**src/rtl/axi4l_manager_seq.sv**
```systemverilog
// axi4l_manager_seq
//   AXI4-Lite manager that turns simple request/response streams into AXI4-Lite
//   transactions. The write and read engines are independent, and each allows
//   up to MAX_OUT transactions in flight.
//
// Parameters
//   ADDR_W      address width
//   DATA_W      data width (multiple of 8); strobe width is DATA_W/8
//   MAX_OUT     outstanding transactions per direction (1..15)
//   TIMEOUT_CYC watchdog limit in cycles (used only with AXI4L_MGR_TIMEOUT_EN)
//
// Ports
//   ACLK, ARESETn               clock, asynchronous active-low reset
//   AW*/W*/B*                   AXI4-Lite write channels (manager side)
//   AR*/R*                      AXI4-Lite read channels (manager side)
//   wr_req_* / wr_rsp_*         user write request / response
//   rd_req_* / rd_rsp_*         user read request / response
//   proto_err                   sticky flag: B or R seen with nothing outstanding
//   timeout_err                 sticky watchdog flag (only with AXI4L_MGR_TIMEOUT_EN)
//
// Build option
//   AXI4L_MGR_TIMEOUT_EN        adds the per-engine watchdogs and the timeout_err port
module axi4l_manager_seq #(
  parameter int ADDR_W      = 32,
  parameter int DATA_W      = 32,
  parameter int MAX_OUT     = 4,
  parameter int TIMEOUT_CYC = 256
) (
  input  logic                ACLK,
  input  logic                ARESETn,
  // AXI write address / data / response
  output logic                AWVALID,
  input  logic                AWREADY,
  output logic [ADDR_W-1:0]   AWADDR,
  output logic                WVALID,
  input  logic                WREADY,
  output logic [DATA_W-1:0]   WDATA,
  output logic [DATA_W/8-1:0] WSTRB,
  input  logic                BVALID,
  output logic                BREADY,
  input  logic [1:0]          BRESP,
  // AXI read address / data
  output logic                ARVALID,
  input  logic                ARREADY,
  output logic [ADDR_W-1:0]   ARADDR,
  input  logic                RVALID,
  output logic                RREADY,
  input  logic [DATA_W-1:0]   RDATA,
  input  logic [1:0]          RRESP,
  // user write side
  input  logic                wr_req_valid,
  output logic                wr_req_ready,
  input  logic [ADDR_W-1:0]   wr_addr,
  input  logic [DATA_W-1:0]   wr_data,
  input  logic [DATA_W/8-1:0] wr_strb,
  output logic                wr_rsp_valid,
  output logic [1:0]          wr_rsp_resp,
  // user read side
  input  logic                rd_req_valid,
  output logic                rd_req_ready,
  input  logic [ADDR_W-1:0]   rd_addr,
  output logic                rd_rsp_valid,
  output logic [DATA_W-1:0]   rd_rsp_data,
  output logic [1:0]          rd_rsp_resp,
  output logic                proto_err
`ifdef AXI4L_MGR_TIMEOUT_EN
  ,
  output logic                timeout_err
`endif
);

  if (MAX_OUT < 1 || MAX_OUT > 15 || TIMEOUT_CYC < 1 || (DATA_W % 8) != 0) begin : g_param_chk
    $error("axi4l_manager_seq: illegal parameter value");
  end

  localparam int              CNT_W   = $clog2(MAX_OUT + 1);
  localparam logic [CNT_W-1:0] CNT_MAX = CNT_W'(MAX_OUT);
  localparam logic [CNT_W-1:0] CNT_ONE = CNT_W'(1);

  typedef enum logic {
    ST_IDLE,
    ST_ISSUE
  } eng_state_t;

  eng_state_t       wr_state, rd_state;
  logic [CNT_W-1:0] wr_cnt, rd_cnt;

  logic wr_acc, rd_acc;
  logic b_hs, r_hs;
  logic wr_rsp_ok, rd_rsp_ok;
  logic aw_pend, w_pend, ar_pend;

  // Ready is derived from registers only, so it never depends on same-cycle inputs.
  assign wr_req_ready = !AWVALID && !WVALID && (wr_cnt < CNT_MAX);
  assign rd_req_ready = !ARVALID && (rd_cnt < CNT_MAX);

  assign wr_acc    = wr_req_valid && wr_req_ready;
  assign rd_acc    = rd_req_valid && rd_req_ready;
  assign b_hs      = BVALID && BREADY;
  assign r_hs      = RVALID && RREADY;
  // A response only counts when something is outstanding; otherwise it is a protocol error.
  assign wr_rsp_ok = b_hs && (wr_cnt != '0);
  assign rd_rsp_ok = r_hs && (rd_cnt != '0);

  // VALIDs still waiting for their handshake after this cycle.
  assign aw_pend = AWVALID && !AWREADY;
  assign w_pend  = WVALID && !WREADY;
  assign ar_pend = ARVALID && !ARREADY;

  // ---------------------------------------------------------------- write FSM
  always_ff @(posedge ACLK or negedge ARESETn) begin
    if (!ARESETn) begin
      wr_state <= ST_IDLE;
      AWVALID  <= 1'b0;
      WVALID   <= 1'b0;
      AWADDR   <= '0;
      WDATA    <= '0;
      WSTRB    <= '0;
    end else begin
      case (wr_state)
        ST_IDLE: begin
          if (wr_acc) begin
            AWVALID  <= 1'b1;
            WVALID   <= 1'b1;
            AWADDR   <= wr_addr;
            WDATA    <= wr_data;
            WSTRB    <= wr_strb;
            wr_state <= ST_ISSUE;
          end
        end
        ST_ISSUE: begin
          AWVALID <= aw_pend;
          WVALID  <= w_pend;
          if (!aw_pend && !w_pend) begin
            wr_state <= ST_IDLE;
          end
        end
        default: wr_state <= ST_IDLE;
      endcase
    end
  end

  // ----------------------------------------------------------------- read FSM
  always_ff @(posedge ACLK or negedge ARESETn) begin
    if (!ARESETn) begin
      rd_state <= ST_IDLE;
      ARVALID  <= 1'b0;
      ARADDR   <= '0;
    end else begin
      case (rd_state)
        ST_IDLE: begin
          if (rd_acc) begin
            ARVALID  <= 1'b1;
            ARADDR   <= rd_addr;
            rd_state <= ST_ISSUE;
          end
        end
        ST_ISSUE: begin
          ARVALID <= ar_pend;
          if (!ar_pend) begin
            rd_state <= ST_IDLE;
          end
        end
        default: rd_state <= ST_IDLE;
      endcase
    end
  end

  // ------------------------------------------- outstanding counters, responses
  always_ff @(posedge ACLK or negedge ARESETn) begin
    if (!ARESETn) begin
      BREADY       <= 1'b0;
      RREADY       <= 1'b0;
      wr_cnt       <= '0;
      rd_cnt       <= '0;
      wr_rsp_valid <= 1'b0;
      wr_rsp_resp  <= '0;
      rd_rsp_valid <= 1'b0;
      rd_rsp_data  <= '0;
      rd_rsp_resp  <= '0;
      proto_err    <= 1'b0;
    end else begin
      BREADY <= 1'b1;
      RREADY <= 1'b1;

      if (wr_acc && !wr_rsp_ok) begin
        wr_cnt <= wr_cnt + CNT_ONE;
      end else if (!wr_acc && wr_rsp_ok) begin
        wr_cnt <= wr_cnt - CNT_ONE;
      end

      if (rd_acc && !rd_rsp_ok) begin
        rd_cnt <= rd_cnt + CNT_ONE;
      end else if (!rd_acc && rd_rsp_ok) begin
        rd_cnt <= rd_cnt - CNT_ONE;
      end

      wr_rsp_valid <= wr_rsp_ok;
      if (wr_rsp_ok) begin
        wr_rsp_resp <= BRESP;
      end

      rd_rsp_valid <= rd_rsp_ok;
      if (rd_rsp_ok) begin
        rd_rsp_data <= RDATA;
        rd_rsp_resp <= RRESP;
      end

      if ((b_hs && wr_cnt == '0) || (r_hs && rd_cnt == '0)) begin
        proto_err <= 1'b1;
      end
    end
  end

`ifdef AXI4L_MGR_TIMEOUT_EN
  // --------------------------------------------------------------- watchdogs
  localparam int              WD_W   = $clog2(TIMEOUT_CYC + 1);
  localparam logic [WD_W-1:0] WD_MAX = WD_W'(TIMEOUT_CYC);
  localparam logic [WD_W-1:0] WD_ONE = WD_W'(1);

  logic [WD_W-1:0] wr_wd, rd_wd;
  logic            wr_wd_hit, rd_wd_hit;

  // Flag on the same edge the counter reaches the limit, and keep it once there.
  assign wr_wd_hit = (wr_wd == WD_MAX) ||
                     (!wr_rsp_ok && wr_cnt != '0 && wr_wd == WD_MAX - WD_ONE);
  assign rd_wd_hit = (rd_wd == WD_MAX) ||
                     (!rd_rsp_ok && rd_cnt != '0 && rd_wd == WD_MAX - WD_ONE);

  always_ff @(posedge ACLK or negedge ARESETn) begin
    if (!ARESETn) begin
      wr_wd       <= '0;
      rd_wd       <= '0;
      timeout_err <= 1'b0;
    end else begin
      if (wr_rsp_ok) begin
        wr_wd <= '0;
      end else if (wr_cnt != '0 && wr_wd != WD_MAX) begin
        wr_wd <= wr_wd + WD_ONE;
      end

      if (rd_rsp_ok) begin
        rd_wd <= '0;
      end else if (rd_cnt != '0 && rd_wd != WD_MAX) begin
        rd_wd <= rd_wd + WD_ONE;
      end

      if (wr_wd_hit || rd_wd_hit) begin
        timeout_err <= 1'b1;
      end
    end
  end
`endif

endmodule

```
**config.mk**
```make
export PLATFORM = asap7
export DESIGN_NAME = axi4l_manager_seq
export DESIGN_NICKNAME = d
export VERILOG_FILES = /design/src/rtl/axi4l_manager_seq.sv
export SDC_FILE = /design/constraint.sdc
export NUM_CORES = 1
export LEC_CHECK = 0
export BUFFER_PORTS_ARGS = -buffer_cell BUFx2_ASAP7_75t_R
export CAP_MARGIN = 20
export CORE_MARGIN = 2
export CORE_UTILIZATION = 30
export CORNER = TC
export CTS_CLUSTER_DIAMETER = 40
export DETAILED_ROUTE_END_ITERATION = 8
export GPL_ROUTABILITY_DRIVEN = 0
export PLACE_DENSITY_LB_ADDON = 0.1
export SLEW_MARGIN = 40
export SYNTH_ARGS = -nofsm -noshare
export SYNTH_HDL_FRONTEND = slang
export SYNTH_SLANG_ARGS = --single-unit
```
**constraint.sdc**
```tcl
# times in ps, capacitances in fF
create_clock -name ACLK -period 790 [get_ports ACLK]
set_input_delay 118.5 -clock ACLK [delete_from_list [all_inputs] [get_ports ACLK]]
set_output_delay 118.5 -clock ACLK [all_outputs]
set_load 2 [all_outputs]
```
# Yosys cells after proc, flatten, opt, wreduce, memory -nomap -nowiden
# Cells that the tools add are included.
[word_totals]
output_inout_bits = 146
regBits = 151
[classes]
n_eq_ne = 2
n_bitwise = 2
n_mux = 15
reduce_logical = 40
n_lt_le_gt_ge = 2
add_sub_neg = 4
[op_table]
columns = ["operator", "n"]
rows = [
  ["$logic_and A1 B1 Y1", 19],
  ["$logic_not A1 Y1", 12],
  ["$mux W3", 4],
  ["$pmux W1 S2", 5],
  ["$add A3 B1 Y3 const B", 2],
  ["$logic_not A3 Y1", 2],
  ["$lt A3 B3 Y1 const B", 2],
  ["$mux W1", 6],
  ["$reduce_bool A3 Y1", 2],
  ["$sub A3 B1 Y3 const B", 2],
  ["$ne A2 B2 Y1 const B", 2],
  ["$reduce_and A2 Y1", 2],
  ["$reduce_bool A2 Y1", 2],
  ["$not A1 Y1", 2],
  ["$logic_or A1 B1 Y1", 1],
]

# Depth between registers and ports, before layout
# Gate-level depths: netlist of run 1.
[depth]
depth_word = 8
ltp_mapped = 8
ltp_nobuf = 7

# Worst setup path after synthesis of run 1
# OpenSTA, ideal clock, no wires.
[synth_timing]
path_kind = "input to register"
from = "in wr_req_valid"
to = "reg wr_cnt[1]"
path_buffers = 0
path_stages = 7
t_required_ps = 767.8
setup_slack_ps = 428.7
arrival_ps = 339.1
path_cell_list = "AND4x2 INVx1 OR2x2 FAx1 INVx1 OR5x1 AND4x1"
[synth_via]
elab_chain_cells = 4
word_cells_on_any_way = 6
[synth_rtl]
columns = ["item", "line", "source"]
rows = [
  ["from (decl)", "51", "input logic wr_req_valid,"],
  ["$logic_and A1 B1 Y1 *", "97", "assign wr_acc = wr_req_valid && wr_req_ready;"],
  ["$logic_not A1 Y1", "188", "end else if (!wr_acc && wr_rsp_ok) begin"],
  ["$logic_and A1 B1 Y1", "188", ""],
  ["$reduce_bool A2 Y1 (no line)", "-", ""],
  ["to (signal assigned)", "187", "wr_cnt <= wr_cnt + CNT_ONE;"],
  ["to (signal assigned)", "189", "wr_cnt <= wr_cnt - CNT_ONE;"],
  ["to (decl)", "86", "logic [CNT_W-1:0] wr_cnt, rd_cnt;"],
]
# Mark *: on every way between the ends. The rest lies on a longest branch, timed or not.
# A chain may end at the register's enable or synchronous reset.

# Worst setup path in the final report of run 1
[layout_timing]
from = "reg wr_cnt[2]"
to = "reg WDATA[30]"
[layout_via]
elab_chain_cells = 4
[layout_rtl]
columns = ["item", "line", "source"]
rows = [
  ["$lt A3 B3 Y1", "94", "assign wr_req_ready = !AWVALID && !WVALID && (wr_cnt < CNT_MAX);"],
  ["$logic_and A1 B1 Y1", "94", ""],
  ["$logic_and A1 B1 Y1", "97", ""],
  ["$reduce_and A2 Y1 (no line)", "-", ""],
  ["to (signal assigned)", "126", "WDATA <= wr_data;"],
  ["to (decl)", "37", "output logic [DATA_W-1:0] WDATA,"],
]
# No other way between the ends.

==> impl_results.md, run 1 <==
* WHS at 36.3 ps
* GRT Util Overall at 0.0679
* Post-synthesis cell area at 97.4 sq um
* Worst Max-Slew Pin Slew at 182 ps
* First-pass GRT wire length at 4070 um
* Hold_buf cts at 0
* Seq/Total Area, Yosys at 0.588
* Non-Filler Instances at 1242
* Post-detail-place hpwl at 2110 um
* CP Class: flop to flop
* IO Count at 291
* Top FF cell, synth: DFFASRHQNx1
* Final setup violation count at 0
* Skew-Pair Late Insertion Delay at 85 ps
* Peak VDD IR at 0.00153 V
* CP arrival at 492 ps
* Cell variety after synth at 30
* Avg WL per Cell at 2.21 um
* Initial DRC Count at 174
* Root Buffer: BUFx4
* Setup_tns at 0 ps
* Syn Area/Cell at 0.146 sq um
* Num CTS Buffers at 17
* FF-to-FF End: WDATA[30]
* Share of post-route cells with drive strength above 1 at 0.345
* Cells after DPL at 1210
* Most common cell after layout, fill and taps aside: BUFx2
* Residual DRC at 0
* Core ar. at 319 sq um
* Critical path startpoint category: flop
* Status: finished, final reports clean
* H-tree depth at 4
* Most frequent cells in the layout: BUFx2 (292), INVx1 (156), TIEHIx1 (152), DFFASRHQNx1 (151), AO21x1 (135)
* Reg2Reg Depth at 5
* Worst Hold Class: primary input to asynchronous set/reset pin
* CTS sink count at 151
* Area delta synth->final at 35.1%
* Vias/cell at 5.78
* Vias post-DR at 7182
* Cells resized by post-CTS repair at 0
* Largest net degree at the start of global routing at 102
* RSZ-0062 raised after global routing: false
* Fillers at 1709
* Max-slew violations at 0
* WL final at 2740 um
* CP Max Fanout at 101
* Minimum clock period at 416 ps
* Max cap viols at 0
* Placed inst area at 127 sq um
* Crit. End Element: flop
* Synth Warn # at 1
* Antenna viol nets, final at 0
* Cells after synthesis at 665
* Postcts setup bufs at 0
* Number of global-route vias before repair at 6650
* Yosys reg bits at 151
* Die height at 22.0 um
* Die Width at 22.0 um
* Fmax at 2400 MHz
* Cell Rows at 66
* CP required at 866 ps
* Port bufs at 290
* Initial core utilization at 0.305
* Area of all placed cells without fillers at 132 sq um
* Nets at 1244
* Reg clk slew, reported paths at 16 ps
* Die Footprint at 485 sq um
* CTS tree: done
* RR Startpoint: wr_cnt[2]
* Final period utilization at 0.526
* R2r setup slk at 374 ps
* Relative slew slack at 0.432
* # diodes at 0
* Total gr overflow at 0
* Hold violation total from the final report at 0
* Pwr dens at 7080 nW/um^2
* Skew final at 5.90 ps
* Router iterations before antenna repair at 4
* Async set or reset register ratio after synthesis at 1.00
* Static leakage at 86.6 nW
* CTS max path bufs at 2
[worst max path at each step]
stage	start	to	slack [ps]	cells past startpoint
after detailed placement	wr_req_valid	AWADDR[4]	355	6
after global placement	wr_req_valid	WDATA[26]	362	6
after global routing	wr_cnt[2]	WDATA[22]	369	5
final	wr_cnt[2]	WDATA[30]	374	5
after floorplan	wr_req_valid	wr_cnt[1]	429	7
after CTS	wr_cnt[2]	AWADDR[4]	399	5
[cell families after synthesis]
group / after synthesis / synth area share
buffers and inverters: 193 / 0.110
AND/OR/NAND/NOR: 166 / 0.154
flip-flops: 151 / 0.588
AO/OA/AOI/OAI: 149 / 0.139
XOR/XNOR: 3 / 0.00494
adder cells (fa/ha/maj): 2 / 0.00419
other: 1 / 0.000449
[routing by layer]
layer,GRT usage,vias to the layer above,routed length [um]
M3,0.110,440,1050
M4,0.0509,183,418
M7,0,-,0
M6,0,0,0
M1,-,2737,-
M5,0.0383,2,253
M2,0.142,3820,1020
[flip-flops by register name (all words and copies together) (netlist names), 2 cells and up]
name and count:
ARADDR 32, AWADDR 32, WDATA 32, rd_rsp_data 32
WSTRB 4, rd_cnt 3, wr_cnt 3, rd_rsp_resp 2
wr_rsp_resp 2
[synth_stat cells (all sizes together), types with 2 or more instances]
cell	count	share of area
XNOR2	3	0.0049
DFFASRHQN	151	0.59
AND4	5	0.0054
BUF	36	0.038
INV	157	0.072
NOR2	70	0.063
OR5	2	0.0024
AO22	2	0.0027
OR2	2	0.0018
AND3	35	0.032
NAND2	3	0.0027
NAND3	2	0.0033
AOI21	3	0.0036
NOR3	2	0.0033
AO21	138	0.12
AND2	37	0.033
OA21	4	0.0042
OR3	7	0.0063
FA	2	0.0042
[through the flow]
stage | worst slack, ps | power [mW] | utilization
global route | 369 | 0.974 | 0.412
detailed placement | 355 | 0.739 | 0.396
global placement | 362 | 0.737 | 0.394
floorplan | 429 | 0.607 | -
finish | 374 | 0.931 | 0.412
CTS | 399 | 0.945 | 0.412
[worst max-delay path: stages (launching register included)]
cell	delay, ps
DFFASRHQNx1	77
AND4x2	56
AND2x2	89
BUFx10	71
NOR2x1	29
AO21x1	27
[area by class of cell]
type	instances	area (sq um)	area share
sequential	151	57.2	0.435
multi-input combinational	320	29.4	0.223
clock buffer	23	4.11	0.0313
clock inverter	9	0.831	0.00632
tap	132	3.85	0.0293
timing repair buffer	298	22.5	0.171
tie	152	6.65	0.0505
inverter	157	6.97	0.0530
[report_power, final]
| part | leakage [nW] | switching (mW) | internal, mW |
|---|---|---|---|
| sequential | 27.0 | 0.0485 | 0.331 |
| clock | 6.95 | 0.0922 | 0.111 |
| combinational | 52.7 | 0.178 | 0.172 |
| total | 86.6 | 0.318 | 0.613 |
(Power assumes the default switching activity.)
==> inputs of run 2 (changes only) <==
==> constraint.sdc (replaced) <==
# times in ps, capacitances in fF
create_clock -name ACLK -period 430 [get_ports ACLK]
set_input_delay 64.5 -clock ACLK [delete_from_list [all_inputs] [get_ports ACLK]]
set_output_delay 64.5 -clock ACLK [all_outputs]
set_load 2 [all_outputs]
==> impl_results.md, run 2 (synthesis results as in run 1) <==
* Max-slew violations at 0
* Initial core utilization at 0.305
* Area delta synth->final at 41.9%
* Cell Rows at 66
* Slowest stage delay, CP at 75 ps
* CP Class: flop to flop
* Worst Hold Class: primary input to flop
* Buffers and inverters on the worst path at 2
* Peak VDD IR at 0.00333 V
* Largest net degree at the start of global routing at 71
* Total power at 1.75 mW
* Placed inst area at 127 sq um
* Avg WL per Cell at 2.10 um
* Place WS at 92.3 ps
* Hold violation total from the final report at 0
* Most used cell, CP: INVx1
* Antenna viol nets, final at 0
* Num CTS Buffers at 17
* R2r setup slk at 91 ps
* First-pass GRT wire length at 4140 um
* Post-detail-place hpwl at 2140 um
* Pwr dens at 12700 nW/um^2
* Cells resized by post-CTS repair at 0
* IO Count at 291
* Die Width at 22.0 um
* Hold_buf cts at 71
* Most common cell after layout, fill and taps aside: BUFx2
* Vias post-DR at 7561
* Final period utilization at 0.788
* CP arrival at 403 ps
* Final setup violation count at 0
* Skew-Pair Late Insertion Delay at 86 ps
* Fmax at 2950 MHz
* Crit. End Element: flop
* Port bufs at 290
* Combinational share of power at 0.375
* CTS tree: done
* CTS sink count at 151
* Setup_tns at 0 ps
* Core ar. at 319 sq um
* Initial DRC Count at 179
* Status: finished, final reports clean
* Most frequent cells in the layout: BUFx2 (368), INVx1 (156), TIEHIx1 (152), DFFASRHQNx1 (151), AO21x1 (135)
* Critical path startpoint category: flop
* Static leakage at 93.7 nW
* CP required at 495 ps
* Die height at 22.0 um
* # diodes at 0
* Area of all placed cells without fillers at 138 sq um
* Clock share of power at 0.227
* Seq pwr share at 0.397
* Max cap viols at 0
* Share of post-route cells with drive strength above 1 at 0.391
* RSZ-0062 raised after global routing: false
* GRT Util Overall at 0.0691
* Number of global-route vias before repair at 7031
* Skew final at 5.73 ps
* Worst Max-Slew Pin Slew at 108 ps
* Nets at 1327
* Pint at 1.18 mW
* CTS max path bufs at 2
* Root Buffer: BUFx4
* NetSw at 0.576 mW
* Reg clk slew, reported paths at 16 ps
* CP max-delay cell: DFFASRHQNx1
* Relative slew slack at 0.662
* PnR worst setup slack at 91.3 ps
* Residual DRC at 0
* Minimum clock period at 339 ps
* H-tree depth at 4
* CP delay by family, top: simple AND/OR/NAND/NOR gates
* Switching part of the total at 0.329
* Postcts setup bufs at 0
* Die Footprint at 485 sq um
* WL final at 2780 um
* Crit path cell chain: AND4x2, INVx1, OR2x2, FAx1, INVx1, OR5x1, AND4x1
* Vias/cell at 5.71
* Router iterations before antenna repair at 4
* WHS at 10.6 ps
* CP Max Fanout at 7
* Total gr overflow at 0
## run 2: cell types whose count changed in the layout (fill, tap and decap cells not counted)
cell and delta:
INVx5 -2, BUFx3 +7, BUFx2 +76, BUFx8 +1, INVx3 -1, INVx6 -2
BUFx10 +4
## run 2: final timing paths
| kind | from | endpoint | depth (start not counted) |
|---|---|---|---|
| min in group asynchronous | ARESETn | AWADDR[2] | 3 |
| worst max-delay path | wr_cnt[2] | wr_cnt[1] | 7 |
| worst min-delay path | rd_addr[16] | ARADDR[16] | 3 |
| worst max register to register | wr_cnt[2] | wr_cnt[1] | 7 |
| worst min register to register | proto_err | proto_err | 2 |
| max in group asynchronous | ARESETn | wr_cnt[2] | 5 |
## run 2: power groups by stage
| stage | clock [mW] | combinational [mW] | sequential, mW |
|---|---|---|---|
| 2_1_floorplan | 0 | 0.424 | 0.691 |
| 4_1_cts | 0.408 | 0.667 | 0.697 |
| 5_1_grt | 0.424 | 0.702 | 0.705 |
| 3_5_place_dp | 0 | 0.653 | 0.706 |
| 6_report | 0.398 | 0.658 | 0.696 |
| 3_3_place_gp | 0 | 0.653 | 0.704 |
## run 2: stage by stage
stage | util | std cells
6_report | 0.433 | 1325
5_1_grt | 0.433 | 1325
4_1_cts | 0.429 | 1318
3_5_place_dp | 0.396 | 1215
3_3_place_gp | 0.396 | 1215
2_1_floorplan | - | 816
## run 2: per-layer routing
metal / track usage / wire (um) / vias to the layer above
M1: - / - / 2903
M7: 0 / 0 / -
M5: 0.0318 / 199 / 0
M2: 0.148 / 1070 / 4009
M3: 0.117 / 1130 / 482
M6: 0 / 0 / 0
M4: 0.0476 / 378 / 167
## run 2: cell type report
class	count	area (sq um)
Fill cell	1759	181
Timing Repair Buffer	381	28.7
Sequential cell	151	57.2
Clock buffer	28	5.10
Inverter	157	6.97
Clock inverter	4	0.321
Tap cell	132	3.85
Multi-Input combinational cell	320	29.4
Tie cell	152	6.65
## run 2: tightest hold or removal path: stages
cell    delay [ps]
BUFx2           15
AND3x1          14
AO21x1          17
==> inputs of run 3 (changes only) <==
==> constraint.sdc (replaced) <==
# times in ps, capacitances in fF
create_clock -name ACLK -period 320 [get_ports ACLK]
set_input_delay 48 -clock ACLK [delete_from_list [all_inputs] [get_ports ACLK]]
set_output_delay 48 -clock ACLK [all_outputs]
set_load 2 [all_outputs]
==> impl_results.md, run 3 (synthesis results as in run 1) <==
* Worst Hold Class: primary input to flop
* DR WL M4 at 349 um
* Initial DRC Count at 143
* GRT M4 Usage at 0.0414
* HP Start: wr_addr[8]
* Post-detail-place hpwl at 2180 um
* Static leakage at 103 nW
* Status: finished, final reports clean
* Total gr overflow at 0
* CP arrival at 369 ps
* Crit. End Element: flop
* CP required at 384 ps
* Final period utilization at 0.954
* GRT Util Overall at 0.0711
* Reg clk slew, reported paths at 15 ps
* Max cap viols at 0
* Die height at 22.0 um
* First-pass GRT wire length at 4340 um
* Router iterations before antenna repair at 3
* Setup_tns at 0 ps
* Postcts setup bufs at 0
* M3 routed WL at 1270 um
* Reg2Reg Depth at 7
* RSZ-0062 raised after global routing: false
* Hold path endpoint: AWADDR[8]
* Minimum clock period at 305 ps
* PnR worst setup slack at 14.8 ps
* Max-slew violations at 0
* WL final at 2890 um
* FF-to-FF End: wr_cnt[1]
* Initial core utilization at 0.305
* CTS sink count at 151
* Skew-Pair Late Insertion Delay at 84 ps
* Non-Filler Instances at 1467
* M3 Resource Use GR at 0.131
* Switching part of the total at 0.335
* Critical path startpoint category: flop
* Skew final at 5.82 ps
* Root Buffer: BUFx4
* Final setup violation count at 0
* CTS tree: done
* Area delta synth->final at 52.3%
* Die Footprint at 485 sq um
* Num CTS Buffers at 17
* Total power at 2.39 mW
* CTS max path bufs at 2
* Relative slew slack at 0.615
* Residual DRC at 0
* WL M2 at 1080 um
* Avg WL per Cell at 1.97 um
* Cells after DPL at 1221
* Hold violation total from the final report at 0
* Vias/cell at 5.56
* Number of global-route vias before repair at 7703
* # diodes at 0
* Nets at 1469
* RR Startpoint: wr_cnt[2]
* H-tree depth at 4
* Largest net degree at the start of global routing at 62
* Worst Max-Slew Pin Slew at 123 ps
* Antenna viol nets, final at 0
* IO Count at 291
* CP Class: flop to flop
* Fmax at 3280 MHz
* Peak VDD IR at 0.00373 V
* Fillers at 1731
* Combinational share of power at 0.384
* Pwr dens at 16100 nW/um^2
* Layer with the highest usage: M2
* M2 Use GR at 0.150
* Clock share of power at 0.224
* Seq pwr share at 0.392
* Die Width at 22.0 um
* Share of post-route cells with drive strength above 1 at 0.456
* Most frequent cells in the layout: BUFx2 (505), INVx1 (156), TIEHIx1 (152), DFFASRHQNx1 (151), AO21x1 (135)
* CP Max Fanout at 5
* Core ar. at 319 sq um
* Post-route core utilization at 0.464
* Cell Rows at 66
* Pint at 1.59 mW
* Vias post-DR at 8162
* WHS Path Cells at 3
* Most common cell after layout, fill and taps aside: BUFx2
* R2r setup slk at 15 ps
* Port bufs at 290
* Place WS at 12.9 ps
* NetSw at 0.798 mW
-- run 3: changes by cell type in the layout (fill, tap and decap cells not counted) --
| cell | delta |
|---|---|
| INVx4 | +3 |
| INVx3 | -2 |
| BUFx2 | +137 |
| BUFx3 | +3 |
| INVx6 | +1 |
| BUFx8 | -3 |
| BUFx6f | +3 |
| BUFx10 | +1 |
| INVx5 | +1 |
| AND3x2 | +1 |
| AND3x1 | -1 |
| BUFx16f | -2 |
-- run 3: critical path, stage by stage, from the launching register on --
cell         delay [ps]
DFFASRHQNx1          74
AND4x2               45
INVx1                12
OR2x2                26
FAx1                 64
INVx1                17
OR5x1                21
AND4x1               27
-- run 3: metrics by stage --
step / cell area [sq um] / hold WS (ps)
final: 148 / 4.85
after global routing: 148 / 0.118
after CTS: 148 / 0.0235
after detailed placement: 127 / 63.1
after global placement: 127 / 62.8
after floorplan: 104 / 26.8
-- run 3: final cells by class --
class                   count  area, sq um  area share
well taps                 132         3.85      0.0260
inverters                 157         6.97      0.0470
repair buffers            523         38.8       0.262
clock inverters             7        0.656     0.00443
flip-flops and latches    151         57.2       0.386
multi-input cells         320         29.4       0.198
clock buffers              25         4.71      0.0318
tie cells                 152         6.65      0.0448
-- run 3: repair_timing --
action                                 in CTS  in global routing
endpoints found under the hold margin     178                  8
gates resized for setup                     0                  0
hold buffers                              205                  9
-- run 3: per-layer routing --
layer,up-vias,part of all wire
M2,4330,0.37
M3,459,0.44
M6,0,0
M1,3187,-
M4,184,0.12
M5,2,0.064
M7,-,0
-- run 3: power by group through the flow --
stage               combinational (mW)  clock [mW]  sequential, mW
floorplan                        0.570           0           0.928
global placement                 0.882           0           0.946
detailed placement               0.882           0           0.948
CTS                              0.929       0.547           0.937
global route                     0.975       0.563           0.948
finish                           0.917       0.534           0.935
-- run 3: how the worst max path moves through the flow --
stage	slack [ps]	depth (start not counted)	startpoint	endpoint
finish	15	7	wr_cnt[2]	wr_cnt[1]
global route	4	7	wr_cnt[2]	wr_cnt[1]
CTS	13	7	wr_cnt[2]	wr_cnt[1]
detailed placement	13	7	wr_cnt[2]	wr_cnt[1]
global placement	17	7	wr_cnt[2]	wr_cnt[1]
floorplan	-6	8	wr_cnt[2]	wr_cnt[1]
